**src/rtl/reg_bus_pkg.sv**
```systemverilog
// Shared types and defaults for the register-bus master.
//   state_t : master FSM states
//   req_t   : request record {write, addr, wdata} at the default widths;
//             the FIFO word in reg_bus_master uses the same field order
//             (write in the MSB, wdata in the LSBs) for any width.
package reg_bus_pkg;

  localparam int ADDR_W_DEF = 8;
  localparam int DATA_W_DEF = 8;

  typedef enum logic [1:0] {
    IDLE  = 2'd0,
    ISSUE = 2'd1,
    WAIT  = 2'd2,
    RESP  = 2'd3
  } state_t;

  typedef struct packed {
    logic                  write;
    logic [ADDR_W_DEF-1:0] addr;
    logic [DATA_W_DEF-1:0] wdata;
  } req_t;

endpackage

```
**src/rtl/reg_bus_req_fifo.sv**
```systemverilog
// Synchronous request FIFO with occupancy count, full and empty flags.
// Ports:
//   clk, rst          : clock, synchronous active-high reset
//   push, push_data   : write request (ignored while full, no bypass)
//   pop               : remove head entry (ignored while empty)
//   head              : current head entry (combinational read)
//   full, empty       : occupancy flags derived from the count register
module reg_bus_req_fifo #(
  parameter int WIDTH = 17,
  parameter int DEPTH = 4
) (
  input  logic             clk,
  input  logic             rst,
  input  logic             push,
  input  logic [WIDTH-1:0] push_data,
  input  logic             pop,
  output logic [WIDTH-1:0] head,
  output logic             full,
  output logic             empty
);

  localparam int PTR_W = $clog2(DEPTH);
  localparam int CNT_W = PTR_W + 1;

  logic [WIDTH-1:0] mem_q [DEPTH];
  logic [PTR_W-1:0] wr_ptr_q, wr_ptr_d;
  logic [PTR_W-1:0] rd_ptr_q, rd_ptr_d;
  logic [CNT_W-1:0] count_q, count_d;
  logic             push_ok, pop_ok;

  assign full    = (count_q == CNT_W'(DEPTH));
  assign empty   = (count_q == '0);
  // Head is read combinationally so the master can pop and latch the
  // request on the same edge.
  assign head    = mem_q[rd_ptr_q];
  assign push_ok = push && !full;
  assign pop_ok  = pop && !empty;

  always_comb begin
    wr_ptr_d = wr_ptr_q;
    rd_ptr_d = rd_ptr_q;
    count_d  = count_q;
    // DEPTH is a power of two, so pointer overflow is the modulo wrap.
    if (push_ok) wr_ptr_d = wr_ptr_q + 1'b1;
    if (pop_ok)  rd_ptr_d = rd_ptr_q + 1'b1;
    case ({push_ok, pop_ok})
      2'b10:   count_d = count_q + 1'b1;
      2'b01:   count_d = count_q - 1'b1;
      default: count_d = count_q;
    endcase
  end

  always_ff @(posedge clk) begin
    if (rst) begin
      wr_ptr_q <= '0;
      rd_ptr_q <= '0;
      count_q  <= '0;
    end else begin
      wr_ptr_q <= wr_ptr_d;
      rd_ptr_q <= rd_ptr_d;
      count_q  <= count_d;
    end
  end

  // Storage needs no reset: an entry is only read after it was written.
  always_ff @(posedge clk) begin
    if (push_ok) mem_q[wr_ptr_q] <= push_data;
  end

endmodule

```
**src/rtl/reg_bus_master.sv**
```systemverilog
// Bus-master front end for the 8-bit register block.
// Requests enter through a valid/ready port into a small FIFO, are issued
// one at a time as single-cycle bus_enable strobes, and each produces one
// response on a valid/ready port, in request order. Addresses above
// MAX_ADDR are answered with rsp_err=1 without touching the bus.
// Ports:
//   clk, rst                         : clock, synchronous active-high reset
//   req_valid/req_ready              : request handshake (req_ready = !full)
//   req_write, req_addr, req_wdata   : request payload
//   rsp_valid/rsp_ready              : response handshake
//   rsp_write, rsp_err, rsp_rdata    : response payload
//   bus_addr, bus_wdata,
//   bus_direction, bus_enable        : register-block bus (all registered)
//   bus_rdata                        : registered read data from the block
module reg_bus_master
  import reg_bus_pkg::*;
#(
  parameter int                ADDR_W   = ADDR_W_DEF,
  parameter int                DATA_W   = DATA_W_DEF,
  parameter int                DEPTH    = 4,
  parameter logic [ADDR_W-1:0] MAX_ADDR = ADDR_W'(2)
) (
  input  logic              clk,
  input  logic              rst,
  input  logic              req_valid,
  output logic              req_ready,
  input  logic              req_write,
  input  logic [ADDR_W-1:0] req_addr,
  input  logic [DATA_W-1:0] req_wdata,
  output logic              rsp_valid,
  input  logic              rsp_ready,
  output logic              rsp_write,
  output logic              rsp_err,
  output logic [DATA_W-1:0] rsp_rdata,
  output logic [ADDR_W-1:0] bus_addr,
  output logic [DATA_W-1:0] bus_wdata,
  output logic              bus_direction,
  output logic              bus_enable,
  input  logic [DATA_W-1:0] bus_rdata
);

  localparam int REQ_W = 1 + ADDR_W + DATA_W;

  logic [REQ_W-1:0]  fifo_head;
  logic              fifo_full, fifo_empty, fifo_pop;
  logic              head_write;
  logic [ADDR_W-1:0] head_addr;
  logic [DATA_W-1:0] head_wdata;

  state_t            state_q, state_d;
  logic [ADDR_W-1:0] bus_addr_q, bus_addr_d;
  logic [DATA_W-1:0] bus_wdata_q, bus_wdata_d;
  logic              bus_dir_q, bus_dir_d;
  logic              bus_enable_q, bus_enable_d;
  logic              rsp_valid_q, rsp_valid_d;
  logic              rsp_write_q, rsp_write_d;
  logic              rsp_err_q, rsp_err_d;
  logic [DATA_W-1:0] rsp_rdata_q, rsp_rdata_d;

  reg_bus_req_fifo #(
    .WIDTH (REQ_W),
    .DEPTH (DEPTH)
  ) u_fifo (
    .clk       (clk),
    .rst       (rst),
    .push      (req_valid),
    .push_data ({req_write, req_addr, req_wdata}),
    .pop       (fifo_pop),
    .head      (fifo_head),
    .full      (fifo_full),
    .empty     (fifo_empty)
  );

  assign head_write = fifo_head[REQ_W-1];
  assign head_addr  = fifo_head[ADDR_W+DATA_W-1:DATA_W];
  assign head_wdata = fifo_head[DATA_W-1:0];

  always_comb begin
    state_d      = state_q;
    bus_addr_d   = bus_addr_q;
    bus_wdata_d  = bus_wdata_q;
    bus_dir_d    = bus_dir_q;
    bus_enable_d = 1'b0;
    rsp_valid_d  = rsp_valid_q;
    rsp_write_d  = rsp_write_q;
    rsp_err_d    = rsp_err_q;
    rsp_rdata_d  = rsp_rdata_q;
    fifo_pop     = 1'b0;

    case (state_q)
      IDLE: begin
        if (!fifo_empty) begin
          fifo_pop    = 1'b1;
          rsp_write_d = head_write;
          rsp_rdata_d = '0;
          if (head_addr <= MAX_ADDR) begin
            bus_addr_d   = head_addr;
            bus_wdata_d  = head_wdata;
            bus_dir_d    = head_write;
            bus_enable_d = 1'b1;
            rsp_err_d    = 1'b0;
            state_d      = ISSUE;
          end else begin
            // Unmapped: answer directly, the bus is left untouched.
            rsp_err_d   = 1'b1;
            rsp_valid_d = 1'b1;
            state_d     = RESP;
          end
        end
      end
      ISSUE: begin
        if (bus_dir_q) begin
          rsp_valid_d = 1'b1;
          state_d     = RESP;
        end else begin
          state_d = WAIT;
        end
      end
      WAIT: begin
        // The block registered its read data on the ISSUE edge.
        rsp_rdata_d = bus_rdata;
        rsp_valid_d = 1'b1;
        state_d     = RESP;
      end
      RESP: begin
        if (rsp_ready) begin
          rsp_valid_d = 1'b0;
          state_d     = IDLE;
        end
      end
      default: state_d = IDLE;
    endcase
  end

  always_ff @(posedge clk) begin
    if (rst) begin
      state_q      <= IDLE;
      bus_addr_q   <= '0;
      bus_wdata_q  <= '0;
      bus_dir_q    <= 1'b0;
      bus_enable_q <= 1'b0;
      rsp_valid_q  <= 1'b0;
      rsp_write_q  <= 1'b0;
      rsp_err_q    <= 1'b0;
      rsp_rdata_q  <= '0;
    end else begin
      state_q      <= state_d;
      bus_addr_q   <= bus_addr_d;
      bus_wdata_q  <= bus_wdata_d;
      bus_dir_q    <= bus_dir_d;
      bus_enable_q <= bus_enable_d;
      rsp_valid_q  <= rsp_valid_d;
      rsp_write_q  <= rsp_write_d;
      rsp_err_q    <= rsp_err_d;
      rsp_rdata_q  <= rsp_rdata_d;
    end
  end

  assign req_ready     = !fifo_full;
  assign rsp_valid     = rsp_valid_q;
  assign rsp_write     = rsp_write_q;
  assign rsp_err       = rsp_err_q;
  assign rsp_rdata     = rsp_rdata_q;
  assign bus_addr      = bus_addr_q;
  assign bus_wdata     = bus_wdata_q;
  assign bus_direction = bus_dir_q;
  assign bus_enable    = bus_enable_q;

endmodule

```
**config.mk**
```make
export PLATFORM = ihp-sg13g2
export DESIGN_NAME = reg_bus_master
export DESIGN_NICKNAME = d
export VERILOG_FILES = /design/src/rtl/reg_bus_pkg.sv /design/src/rtl/reg_bus_req_fifo.sv /design/src/rtl/reg_bus_master.sv
export SDC_FILE = /design/constraint.sdc
export NUM_CORES = 1
export LEC_CHECK = 0
export BUFFER_PORTS_ARGS = -buffer_cell sg13g2_buf_2
export CAP_MARGIN = 20
export CORE_ASPECT_RATIO = 2
export CORE_MARGIN = 22
export CORE_UTILIZATION = 45
export DETAILED_ROUTE_END_ITERATION = 6
export PLACE_DENSITY_LB_ADDON = 0.08
export SYNTH_ARGS = -nofsm -noshare
export SYNTH_HDL_FRONTEND = slang
export SYNTH_HIERARCHICAL = 1
export SYNTH_SLANG_ARGS = --single-unit
```
**constraint.sdc**
```tcl
create_clock -name clk -period 2.1 [get_ports clk]
set_clock_uncertainty 0.2 [all_clocks]
set_input_delay 0.21 -clock clk [delete_from_list [all_inputs] [get_ports clk]]
set_output_delay 0.21 -clock clk [all_outputs]
set_load 0.02 [all_outputs]
```
==> summary.md, run 1 <==
| Metric | Value |
|---|---|
| Status | complete, but fails checks |
| Failing checks | max-fanout violations |
| Critical Path RT | about 2.1 ns |
| First-pass GRT wire length | 23,100 um |
| Internal | about 5000 uW |
| Switch share | 0.168 |
| Most frequent cells in the layout | 108 x dfrbpq_1, 108 x tiehi, 62 x buf_2, 55 x mux2_1 |
| Sequential fraction of the synthesis area | 0.599 |
| Worst slack, placed | 0.206 ns |
| Via count | 3,067 |
| Clock buffer depth | 2 |
| Switch Pwr | around 990 uW |
| Post-synth cell types | 37 |
| GRT Overall Usage | 0.0617 |
| Max-fanout violation count | 1 |
| # diodes | 0 |
| DRC viols | 0 |
| Maximum clock frequency | around 530 MHz |
| Multi-input logic area | approximately 3200 sq um |
| Vias in the first global route | around 3,300 |
| Gp weighted congestion | 0.507 |
| Max Cap Viol | 0 |
| CP Launch Type | register |
| Filler Cell Count | 1,010 |
| Relative slew margins | 0.823 |
| Initial core utilization | 0.454 |
| Total leakage power | 0.582 uW |
| Drt wl/cell | between 20 and 30 um |
| Clk root buf | buf_8 |
| HP Class | input port to register |
| Synth Register Bits | around 110 |
| Critical Path AT | 1.85 ns |
| Vias per cell | roughly 5.3 |
| Hold Worst Slack | 0.0670 ns |
| Mapped Cells | approximately 350 |
| PwrDens | ~520 nW/um^2 |
| Tap Cells | 0 |
| Post-Syn Area | roughly 9000 sq um |
| Max-slew violations | 0 |
| Share of Yosys cell area claimed by the top area cell type | 0.599 |
| Combinational group share of total power | 0.110 |
| Clock H-tree levels | 4 |
| Reg clk slew, reported paths | approximately 0.03 ns |
| Die height | ~240 um |
| RSZ-0062 raised after global routing | false |
| Die width | about 140 um |
| IO Pins | 59 |
| Crit path max fanout | 8 |
| Period utilization | 0.894 |
| Final hold violation count | 0 |
| FF/Latch Area | roughly 5300 sq um |
| CTS Buf Count | 17 |
| Non-Filler Instances | about 570 |
| Synth top area cells | dfrbpq_1 60%, mux2_1 11%, mux4_1 7.3%, mux2_2 3.2%, nor2_1 1.6% |
| Clock sink count | approximately 110 |
| Die area | 34,600 sq um |
| Final Util | 0.581 |
| Detailed placement HPWL | about 12,000 um |
| First-pass DRT Iterations | 4 |
| Gr ovfl total | 0 |
| Core area | between 15,000 and 20,000 sq um |
| Share of layout cells above drive strength 1 | 0.207 |
| Yosys top cell by area | dfrbpq_1 |
| Worst-Skew Late Latency | 0.30 ns |
| IO buf count | 58 |
| Num rows | 52 |
| Power share of the sequential group | 0.599 |
| Setup violators final | 0 |
| Fin crit period | ~1.9 ns |
| Initial antenna violation count | 0 |
| Worst-Margin Slew | about 0.44 ns |
| Area grow syn2layout | 27.9% |
| Syn_area_per_cell | roughly 25 sq um |
| CP endpoint kind | register |
| Gates resized, CTS repair | 0 |
| Total Routed Length | ~15,000 um |
| Worst setup path class | register to register |
| Fin Setup TNS | 0 ns |
| CTS tree | built |
| Yosys warns | 4 |
| IR drop worst, VDD | approximately 9 mV |
| DP Cell Count | around 530 |
| Antenna-violating nets left | 0 |
| Final #Nets | approximately 600 |
| Min setup slack post-route | between 0.2 and 0.25 ns |
| 1st-iter DRT viols | ~150 |
| Clock group share of total power | 0.291 |
| Largest net degree at the start of global routing | 17 |
==> cells in the mapped netlist, drive strengths merged <==
library cell	count
a21oi	17
nand2b	5
tiehi	2
nor2b	9
xnor2	2
nor2	20
nand2	25
inv	7
and3	2
a221oi	1
o21ai	5
nand3	4
and2	8
and4	1
mux2	69
or2	1
buf	19
xor2	1
a22oi	8
nand3b	1
nor3	7
mux4	17
dfrbpq	108
a21o	1
nor4	3
or3	4
nand4	2
==> cell type report <==
type,count,share of cell area
inverter,7,0.00337
tie,108,0.0694
timing repair buffer,117,0.107
clock inverter,4,0.00193
multi-input combinational,213,0.283
sequential,108,0.468
clock buffer,17,0.0663
==> what timing repair did <==
| item | 4_1_cts | 5_1_grt |
|---|---|---|
| hold buffers | 27 | 0 |
| setup buffers | 0 | 0 |
| endpoints found under the hold margin | 82 | 0 |
==> metal layers <==
| metal | up-vias | global-route usage | wire [um] |
|---|---|---|---|
| Metal1 | 1689 | - | - |
| Metal4 | 0 | 0.00121 | 285 |
| Metal2 | 1335 | 0.171 | 8750 |
| Metal5 | - | 0 | 0 |
| Metal3 | 43 | 0.0848 | 5900 |
==> per-stage QoR <==
stage	power (uW)	area, sq um
finish	5900	11300
global route	6110	11300
CTS	5950	11300
detailed placement	4180	10100
global placement	4160	10100
floorplan	4000	9600
==> power groups by stage <==
stage	clock network, uW	logic [uW]	registers, uW
floorplan	0	492	3500
global placement	0	604	3560
detailed placement	0	617	3560
CTS	1750	653	3540
global route	1830	713	3570
finish	1720	651	3540
==> registers in the layout, summed over array words and instances, names as in the netlist, named ones only <==
name	cells
u_fifo/rd_ptr_q	2
state_q	2
rsp_write	1
u_fifo/wr_ptr_q	2
bus_wdata	8
u_fifo/mem_q	68
rsp_valid	1
bus_addr	8
bus_direction	1
bus_enable	1
rsp_rdata	8
rsp_err	1
u_fifo/count_q	3
==> cell families after synthesis <==
logic type                Yosys count  synth area share
and+or+nand+nor                    92            0.0982
other                               2           0.00164
AOI/OAI and AO/OA                  32            0.0411
buffers and inverters              26            0.0368
DFF                               108             0.599
muxes                              86             0.218
xor gates and xnor gates            3           0.00493
==> worst paths after layout <==
path | from | to | slack (ns) | cells past startpoint
max | register | bus_wdata[6]$_SDFFE_PP0P_ | 0.22 | 7
min | req_valid | u_fifo/count_q[0]$_SDFFE_PP0P_ | 0.07 | 4
max reg2reg | register | bus_wdata[6]$_SDFFE_PP0P_ | 0.22 | 7
min reg2reg | bus_addr[3]$_SDFFE_PP0P_ | bus_addr[3]$_SDFFE_PP0P_ | 0.07 | 1
==> critical path, stage by stage (launching register included) <==
cell and delay (ns):
dfrbpq_1 0.33, buf_1 0.15, mux4_1 0.24, nor4_2 0.20
and4_2 0.33, buf_2 0.17, nand2_1 0.07, a21oi_1 0.06
(Power assumes the default switching activity.)
==> run 2, diff against run 1 <==
--- a/config.mk
+++ b/config.mk
@@ -10,6 +10,7 @@
 export CORE_ASPECT_RATIO = 2
 export CORE_MARGIN = 22
 export CORE_UTILIZATION = 45
+export CTS_BUF_LIST = sg13g2_buf_4 sg13g2_buf_8
 export DETAILED_ROUTE_END_ITERATION = 6
 export PLACE_DENSITY_LB_ADDON = 0.08
 export SYNTH_ARGS = -nofsm -noshare
==> summary.md, run 2 (synthesized netlist as in run 1, its figures left out) <==
| Metric | Value |
|---|---|
| Max-slew violations | 0 |
| Post-CTS Setup Inserts | 0 |
| Most frequent cells in the layout | 108 x dfrbpq_1, 108 x tiehi, 62 x buf_2, 55 x mux2_1 |
| Critical Path AT | ~1.8 ns |
| Failing checks | max-fanout violations |
| Initial core utilization | 0.454 |
| Period utilization | 0.895 |
| GRT Overall Usage | 0.0613 |
| Fin crit period | between 1.5 and 2 ns |
| First-pass GRT wire length | 22,900 um |
| Worst-Margin Slew | ~0.44 ns |
| IO Pins | 59 |
| Final Util | 0.563 |
| DRC viols | 0 |
| Filler Cell Count | between 1,000 and 1,500 |
| Status | complete, but fails checks |
| Total Routed Length | approximately 15,000 um |
| Vias per cell | approximately 5.3 |
| Gp weighted congestion | 0.507 |
| Final #Nets | about 600 |
| IR drop worst, VDD | 4.09 mV |
| HP Class | register to register |
| Crit Reg-Reg Endpoint | bus_wdata[6]$_SDFFE_PP0P_ |
| Antenna-violating nets left | 0 |
| Biggest register | u_fifo/mem_q |
| Clock H-tree levels | 4 |
| 1st-iter DRT viols | approximately 140 |
| Fin Setup TNS | 0 ns |
| Design Area, Final | roughly 11,000 sq um |
| RSZ-0062 raised after global routing | false |
| # diodes | 0 |
| Core area | approximately 19,000 sq um |
| Largest net degree at the start of global routing | 17 |
| Maximum clock frequency | 532 MHz |
| Gr ovfl total | 0 |
| Num rows | 52 |
| Drt wl/cell | 25.7 um |
| Vias in the first global route | 3,281 |
| Setup violators final | 0 |
| CP Launch Type | register |
| Max-fanout violation count | 1 |
| PwrDens | approximately 480 nW/um^2 |
| Final hold violation count | 0 |
| CP endpoint kind | register |
| Hold depth | 1 |
| First-pass DRT Iterations | 4 |
| Detailed placement HPWL | approximately 12,000 um |
| Via count | roughly 3,000 |
| Share of layout cells above drive strength 1 | 0.207 |
| Tap Cells | 0 |
| Clock sink count | 108 |
| Clock buffer depth | 2 |
| Area grow syn2layout | 24.0% |
| CTS Buf Count | 17 |
| CTS tree | built |
| Max Cap Viol | 0 |
| Placed inst area | a little over 10,000 sq um |
| Reg clk slew, reported paths | ~0.030 ns |
| Max FFs per register | between 60 and 70 |
| Crit path max fanout | 8 |
| Critical Path RT | approximately 2 ns |
| IO buf count | 58 |
| Clk root buf | buf_8 |
| Total leakage power | 0.595 uW |
| R2R depth | 7 |
| Die height | between 200 and 250 um |
| Hold endpoint | bus_addr[3]$_SDFFE_PP0P_ |
| Initial antenna violation count | 0 |
| Reg2reg setup slack | between 0.2 and 0.25 ns |
| Die width | ~140 um |
| Die area | approximately 35,000 sq um |
| Relative slew margins | 0.823 |
| Hold Startpoint | bus_addr[3]$_SDFFE_PP0P_ |
| Worst setup path class | register to register |
| Worst-Skew Late Latency | between 0.2 and 0.25 ns |
run 2: worst max-delay path by stage:
stage / from / end / slack, ns
2_1_floorplan: register / bus_addr[1]$_SDFFE_PP0P_ / 0.32
3_3_place_gp: register / bus_wdata[6]$_SDFFE_PP0P_ / 0.22
3_5_place_dp: register / bus_wdata[6]$_SDFFE_PP0P_ / 0.21
4_1_cts: register / bus_wdata[6]$_SDFFE_PP0P_ / 0.18
5_1_grt: register / bus_wdata[4]$_SDFFE_PP0P_ / 0.1
6_report: register / bus_wdata[6]$_SDFFE_PP0P_ / 0.22
run 2: critical path, cell delays in order (launching register included):
cell	delay, ns
dfrbpq_1	0.34
buf_1	0.15
mux4_1	0.24
nor4_2	0.19
and4_2	0.32
buf_2	0.17
nand2_1	0.07
a21oi_1	0.06
run 2: report_power, final:
part           internal, uW  switching [uW]  total [uW]
Combinational           399             251         650
Sequential             3360             167        3530
Clock                   596             474        1070
Total                  4360             892        5250
run 2: stage by stage:
step / total power (uW) / hold WS, ns / cells / worst slack [ns]
after floorplan: 4000 / 0.0627 / 455 / 0.321
final: 5250 / 0.0700 / 574 / 0.221
after global placement: 4160 / 0.0646 / 526 / 0.224
after CTS: 5290 / 0.0741 / 574 / 0.175
after global routing: 5450 / 0.0848 / 574 / 0.0992
after detailed placement: 4180 / 0.0639 / 526 / 0.206
run 2: area by class of cell:
cell class / count / area (sq um) / area share
Timing Repair Buffer: 117 / 1210 / 0.111
Multi-Input combinational cell: 213 / 3200 / 0.292
Tie cell: 108 / 784 / 0.0716
Clock inverter: 4 / 21.8 / 0.00199
Inverter: 7 / 38.1 / 0.00348
Sequential cell: 108 / 5290 / 0.483
Clock buffer: 17 / 401 / 0.0366
run 2: what timing repair did:
| item | in CTS | in global routing |
|---|---|---|
| endpoints found under the hold margin | 77 | 0 |
| hold buffers | 27 | 0 |
| resized for setup | 0 | 0 |
run 2: layer usage:
metal   vias to the layer above  routed length [um]  global-route usage
Metal1                     1688                   -                   -
Metal2                     1320                8560               0.171
Metal3                       39                5870              0.0835
Metal4                        0                 346            0.000404
Metal5                        -                   0                   0
